File: src/rtl/relu.sv
// Registered ReLU (optionally ReLU-N) activation with a PIPE_STAGES-deep data/valid pipeline.
// Latency PIPE_STAGES cycles, one sample per clock, no back-pressure.
module relu #(
  parameter int                       DATA_W      = 16,
  parameter int                       PIPE_STAGES = 1,
  parameter int                       CLIP_EN     = 0,
  parameter logic signed [DATA_W-1:0] CLIP_MAX    = {1'b0, {(DATA_W-1){1'b1}}}
) (
  input  logic                     clk,
  input  logic                     rst_n,
  input  logic signed [DATA_W-1:0] nn_input,
  input  logic                     in_valid,
  output logic signed [DATA_W-1:0] relu_output,
  output logic                     out_valid
);

  if (DATA_W < 2) begin : g_bad_width
    $error("relu: DATA_W must be at least 2");
  end
  if (PIPE_STAGES < 1 || PIPE_STAGES > 4) begin : g_bad_depth
    $error("relu: PIPE_STAGES must be within 1..4");
  end
  if (CLIP_MAX < 0) begin : g_bad_clip
    $error("relu: CLIP_MAX must be non-negative");
  end

  logic signed [DATA_W-1:0] act_d;
  logic signed [DATA_W-1:0] data_q [PIPE_STAGES];
  logic [PIPE_STAGES-1:0]   vld_q;

  // Sign bit alone decides the negative case, so the most-negative input maps to 0 without overflow.
  always_comb begin
    act_d = nn_input;
    if (nn_input[DATA_W-1]) begin
      act_d = '0;
    end else if ((CLIP_EN != 0) && (nn_input > CLIP_MAX)) begin
      act_d = CLIP_MAX;
    end
  end

  always_ff @(posedge clk or negedge rst_n) begin
    if (!rst_n) begin
      for (int i = 0; i < PIPE_STAGES; i++) begin
        data_q[i] <= '0;
      end
      vld_q <= '0;
    end else begin
      data_q[0] <= act_d;
      vld_q[0]  <= in_valid;
      for (int i = 1; i < PIPE_STAGES; i++) begin
        data_q[i] <= data_q[i-1];
        vld_q[i]  <= vld_q[i-1];
      end
    end
  end

  assign relu_output = data_q[PIPE_STAGES-1];
  assign out_valid   = vld_q[PIPE_STAGES-1];

endmodule

File: config.mk
export PLATFORM = asap7
export DESIGN_NAME = relu
export DESIGN_NICKNAME = d
export VERILOG_FILES = /design/src/rtl/relu.sv
export SDC_FILE = /design/constraint.sdc
export NUM_CORES = 1
export LEC_CHECK = 0
export BUFFER_PORTS_ARGS = -buffer_cell BUFx3_ASAP7_75t_R
export CAP_MARGIN = 40
export CORE_MARGIN = 1.2
export CORE_UTILIZATION = 27
export CORNER = BC
export CTS_CLUSTER_SIZE = 40
export DETAILED_ROUTE_END_ITERATION = 12
export GPL_TIMING_DRIVEN = 0
export PLACE_DENSITY = 0.52
export SETUP_SLACK_MARGIN = 50.0
export SLEW_MARGIN = 40
export SYNTH_ARGS = -nofsm -noshare
export SYNTH_HDL_FRONTEND = slang
export SYNTH_SLANG_ARGS = --single-unit
File: constraint.sdc
# times in ps, capacitances in fF
create_clock -name clk -period 80 [get_ports clk]
set_input_delay 24 -clock clk [delete_from_list [all_inputs] [get_ports clk]]
set_output_delay 24 -clock clk [all_outputs]
set_load 2 [all_outputs]
==> results_dict.tcl, run 1 <==
set metrics [dict create \
    outcome "finished, violations left" \
    violations "negative hold slack, negative setup slack" \
    grt_max_degree 17 \
    dp_hpwl_um 127 \
    wirelength_um 158 \
    clk_pin_slew_worst_paths_ps 20 \
    gp_congestion 0.451 \
    end_kind "output pin" \
    synth.distinct_cells 9 \
    placed_area_um2 14.7 \
    fin_tns_setup_ps -606 \
    m3_length_um 68 \
    slew_violations 0 \
    die_area_um2 67.7 \
    synthCells 52 \
    drv_cap 0 \
    via_count 565 \
    dp_cells 143 \
    synth_area_leader_cell "DFFASRHQNx1" \
    synth_area_leaders "DFFASRHQNx1 66%, AND2x4 16%, INVx1 7.6%, AND2x2 4.8%, BUFx12f 2.9%" \
    hold_buffers 3 \
    period_needed_ps 119 \
    nNetsFinal 131 \
    diodes 0 \
    syn_avg_cell_area_um2 0.176 \
    setup_violations 16 \
    grt_usage_pct 3.30 \
    start_util_pct 28.0 \
    via_per_inst 3.69 \
    final-seq-area_um2 6.07 \
    gr-total-overflow 0 \
    pin_count 36 \
    power.leakage_nw 8.90 \
    cp_max_fo 1 \
    dr.pass1.iters 2 \
    cp.required_ps 56 \
    instances_no_fill 153 \
    rsz0062_at_grt "true" \
    fin_ws_ps -38.5 \
    syn_area_um2 9.17 \
    fmax_mhz 8440 \
    final_cell_area_um2 16.2 \
    whs_ps -2.43 \
    critPathArrivalTime_ps 95 \
    root_buffer "BUFx2" \
    highest_layer "M5" \
    drtAntennaViolNets 0 \
    die_h_um 8.23 \
    htree_levels 1 \
    wl_per_cell_um 1.03 \
    drcViolationCount 0 \
    multi_input_area_um2 2.19 \
    yosysWarnings 1 \
    cp-start-kind "register" \
    hold_violations 30 \
    slew_headroom_pct 91.3 \
    cts.path.max_buffers 2 \
    nFillCells 184 \
    grt_pass1_wl_um 256 \
    row_count 21 \
    area_delta_synth_final_pct 76.1 \
    p_per_area_nw_per_um2 35800 \
    wl_m4_um 18 \
    drive_gt1_share_pct 55.9 \
    cts_sinks 16 \
    die_w_um 8.23 \
    cts_tree "done" \
    m2Wirelength_um 45 \
    synth_top_area_share_pct 66.1 \
    grt_pass1_vias 604 \
    synth.yosys.seq_area_share_pct 66.1 \
    worst_slew_pin_slew_ps 27.8 \
    io_buffers 34 \
    core-area_um2 32.8 \
    period_share_pct 148 \
    hp-class "in -> async" \
    worstSetupPathType "reg -> out" \
    post-place-ws_ps -17.5 \
    cts_made_buffers 3 \
    synth-seq-cells 16 \
    drt-initial-drc-count 1 \
    ir_worst_vdd_mv 18.0 \
]
-- flip-flops by register name, summed over array words and instances (netlist names) --
name / flops
out_valid: 1
relu_output: 15
-- where the power goes --
group,switching (mW),internal [mW],leakage [nW]
clock,0.0927,0.107,0.283
sequential,0.00432,0.226,1.77
combinational,0.0572,0.0914,6.84
total,0.154,0.424,8.90
-- final timing paths --
kind | from | endpoint | slack [ps] | cells after the start
worst max-delay path | relu_output[4]$_DFF_PN0_ | relu_output[4] | -39 | 2
worst min-delay path | rst_n | relu_output[7]$_DFF_PN0_ | -2 | 2
max in group asynchronous | rst_n | relu_output[2]$_DFF_PN0_ | 50 | 3
min in group clk | nn_input[9] | relu_output[9]$_DFF_PN0_ | -0.9 | 2
-- metrics by stage --
stage          utilization [%]  power (mW)
2_1_floorplan                -       0.301
3_3_place_gp              44.8       0.366
3_5_place_dp              44.8       0.366
4_1_cts                   49.2       0.586
5_1_grt                   49.3       0.601
6_report                  49.3       0.579
-- synthesized netlist by cell type --
cell type,instances
AND2x4,10
TIELOx1,1
BUFx12f,1
INVx4,1
DFFASRHQNx1,16
TIEHIx1,1
INVx1,16
BUFx2,1
AND2x2,5
-- area by class of cell --
cell class	instances	area share, %
Timing Repair Buffer	40	25.2
Multi-Input combinational cell	15	13.5
Inverter	17	7.04
Tie cell	17	4.60
Buffer	2	2.08
Tap cell	42	7.58
Sequential cell	16	37.5
Clock buffer	4	2.44
-- timing repair --
item                       4_1_cts  5_1_grt
gates resized for setup         11        1
pin swaps                        7        0
setup endpoints to repair       31       32
cloned                           1        0
setup buffers                    2        0
hold endpoints to repair        32       31
-- kinds of logic (layout without fill, tap and decap cells) --
group / Yosys count / count (layout) / share of synthesized area (%)
buf+inv: 19 / 63 / 12.2
simple gates: 15 / 15 / 20.7
other cells: 2 / 17 / 0.954
flops: 16 / 16 / 66.1
-- routing by layer --
metal	track usage, %	up-vias
M3	6.31	39
M7	0	-
M2	4.83	267
M4	1.71	24
M6	0	0
M5	3.73	0
M1	-	235
-- critical path: stages, from the launching register on --
cell and delay [ps]:
DFFASRHQNx1 41, INVx1 8, BUFx3 14
-- cells in the final DEF, fill, tap and decap left out, types with 4 or more instances in the layout --
cell,count
AND2x4,15
BUFx12f,4
BUFx2,7
BUFx3,32
DFFASRHQNx1,16
INVx1,16
TIEHIx1,16
(Power assumes the default switching activity.)
==> inputs of run 2 (changes only) <==
Settings changed: HOLD_SLACK_MARGIN set to 10.0.
==> run 2 against run 1 <==
The flow still finishes with violations (negative hold slack, negative setup slack); sequential power hardly changed; flip-flop and latch count stayed put; clock-buffer cell count did not move; critical path depth unchanged; final area shrank 0.18%; wire length is the same; via count up 0.53%; fmax hardly changed; non-clock buffer count stayed put.
==> results_dict.tcl, run 2 (synthesized netlist as in run 1, its figures left out) <==
set metrics [dict create \
    worstSetupPathType "reg -> out" \
    slowest_stage "DFFASRHQNx1" \
    via_count 568 \
    area_delta_synth_final_pct 75.8 \
    pin_count 36 \
    rsz0062_at_grt "true" \
    io_buffers 34 \
    gr-total-overflow 0 \
    slew_violations 0 \
    m3_length_um 67 \
    cts_sinks 16 \
    diodes 0 \
    critical_path.max_stage_delay_ps 41 \
    hold_violations 15 \
    end_kind "output pin" \
    layout_commonest_cell "BUFx3" \
    cp_max_fo 1 \
    wirelength_um 158 \
    m2Wirelength_um 45 \
    root_buffer "BUFx2" \
    dp_hpwl_um 127 \
    die_area_um2 67.7 \
    grt_pass1_wl_um 258 \
    fmax_mhz 8440 \
    crit_buf_inv 2 \
    cts_made_buffers 3 \
    wl_m4_um 18 \
    violations "negative hold slack, negative setup slack" \
    drv_cap 0 \
    row_count 21 \
    grt_pass1_vias 605 \
    nNetsFinal 131 \
    grt_max_degree 17 \
    core-area_um2 32.8 \
    p_per_area_nw_per_um2 35900 \
    setup_violations 16 \
    final_core_util_pct 49.2 \
    fin_ws_ps -38.5 \
    hold_buffers 3 \
    cp.required_ps 56 \
    htree_levels 1 \
    cts_tree "done" \
    gp_congestion 0.451 \
    drcViolationCount 0 \
    hold-path-cell-count 2 \
    wl_per_cell_um 1.03 \
    crit_chain "INVx1 -> BUFx3" \
    ir_worst_vdd_mv 17.9 \
    period_share_pct 148 \
    crit_family "flip-flops" \
    die_w_um 8.23 \
    cp.depth 2 \
    dr.pass1.iters 2 \
    cp-start-kind "register" \
    worst_slew_pin_slew_ps 35.4 \
    drt-initial-drc-count 2 \
    period_needed_ps 119 \
    critPathArrivalTime_ps 95 \
    slew_headroom_pct 88.9 \
    outcome "finished, violations left" \
    power.leakage_nw 8.88 \
    via_per_inst 3.71 \
    cts.path.max_buffers 2 \
    largest_register_ffs 15 \
    hp-class "in -> reg" \
    drtAntennaViolNets 0 \
    clk_pin_slew_worst_paths_ps 20 \
    die_h_um 8.23 \
    grt_usage_pct 3.30 \
    instances_no_fill 153 \
    whs_ps -0.922 \
    p_total_mw 0.578 \
    drive_gt1_share_pct 55.9 \
    start_util_pct 28.0 \
    dp_cells 143 \
    final_cell_mix "33 x BUFx3, 16 x INVx1, 16 x DFFASRHQNx1, 16 x TIEHIx1, 15 x AND2x4" \
]
==> run 2: cell count changes in the layout (fill, tap and decap cells not counted) <==
cell,before,now
BUFx3,32,33
BUFx4f,1,0
==> run 2: what timing repair did <==
item                                    4_1_cts  5_1_grt
pin swaps                                     7        0
cloned                                        1        0
setup buffers                                 2        0
endpoints found under the setup margin       31       31
hold endpoints to repair                     32       16
gates resized for setup                      11        0
==> run 2: per-stage QoR <==
step           hold slack, ps  worst slack (ps)  instance area, µm²  TNS [ps]
2_1_floorplan            7.10              9.69                10.5         0
3_3_place_gp             24.3             -17.2                14.7      -174
3_5_place_dp             24.3             -17.5                14.7      -181
4_1_cts                 -1.76             -40.3                16.1      -629
5_1_grt                 -3.38             -43.8                16.1      -686
6_report               -0.922             -38.5                16.1      -606
==> run 2: routing by layer <==
layer  share of wire (%)  global-route usage [%]
M7                     0                       0
M4                    11                    1.65
M3                    42                    6.21
M6                     0                       0
M2                    28                    4.89
M5                    16                    3.86
==> run 2: layout make-up <==
type | count | area, µm²
tie cells | 17 | 0.744
repair buffers | 40 | 4.04
clock buffers | 4 | 0.394
fillers | 185 | 16.6
flip-flops and latches | 16 | 6.07
inverters | 17 | 1.14
multi-input cells | 15 | 2.19
well taps | 42 | 1.22
plain buffers | 2 | 0.335
==> run 2: path summary, 6_finish.rpt <==
kind / startpoint / to / slack [ps]
setup / recovery: relu_output[4]$_DFF_PN0_ / relu_output[4] / -39
hold / removal: nn_input[9] / relu_output[9]$_DFF_PN0_ / -0.9
max in group asynchronous: rst_n / out_valid$_DFF_PN0_ / 56
min in group asynchronous: rst_n / relu_output[2]$_DFF_PN0_ / 11
==> run 2: power breakdown <==
group          leakage, nW  total, mW  switching [mW]  internal (mW)
clock network        0.283      0.199          0.0927          0.107
registers             1.77      0.231         0.00432          0.226
logic                 6.82      0.148          0.0570         0.0910
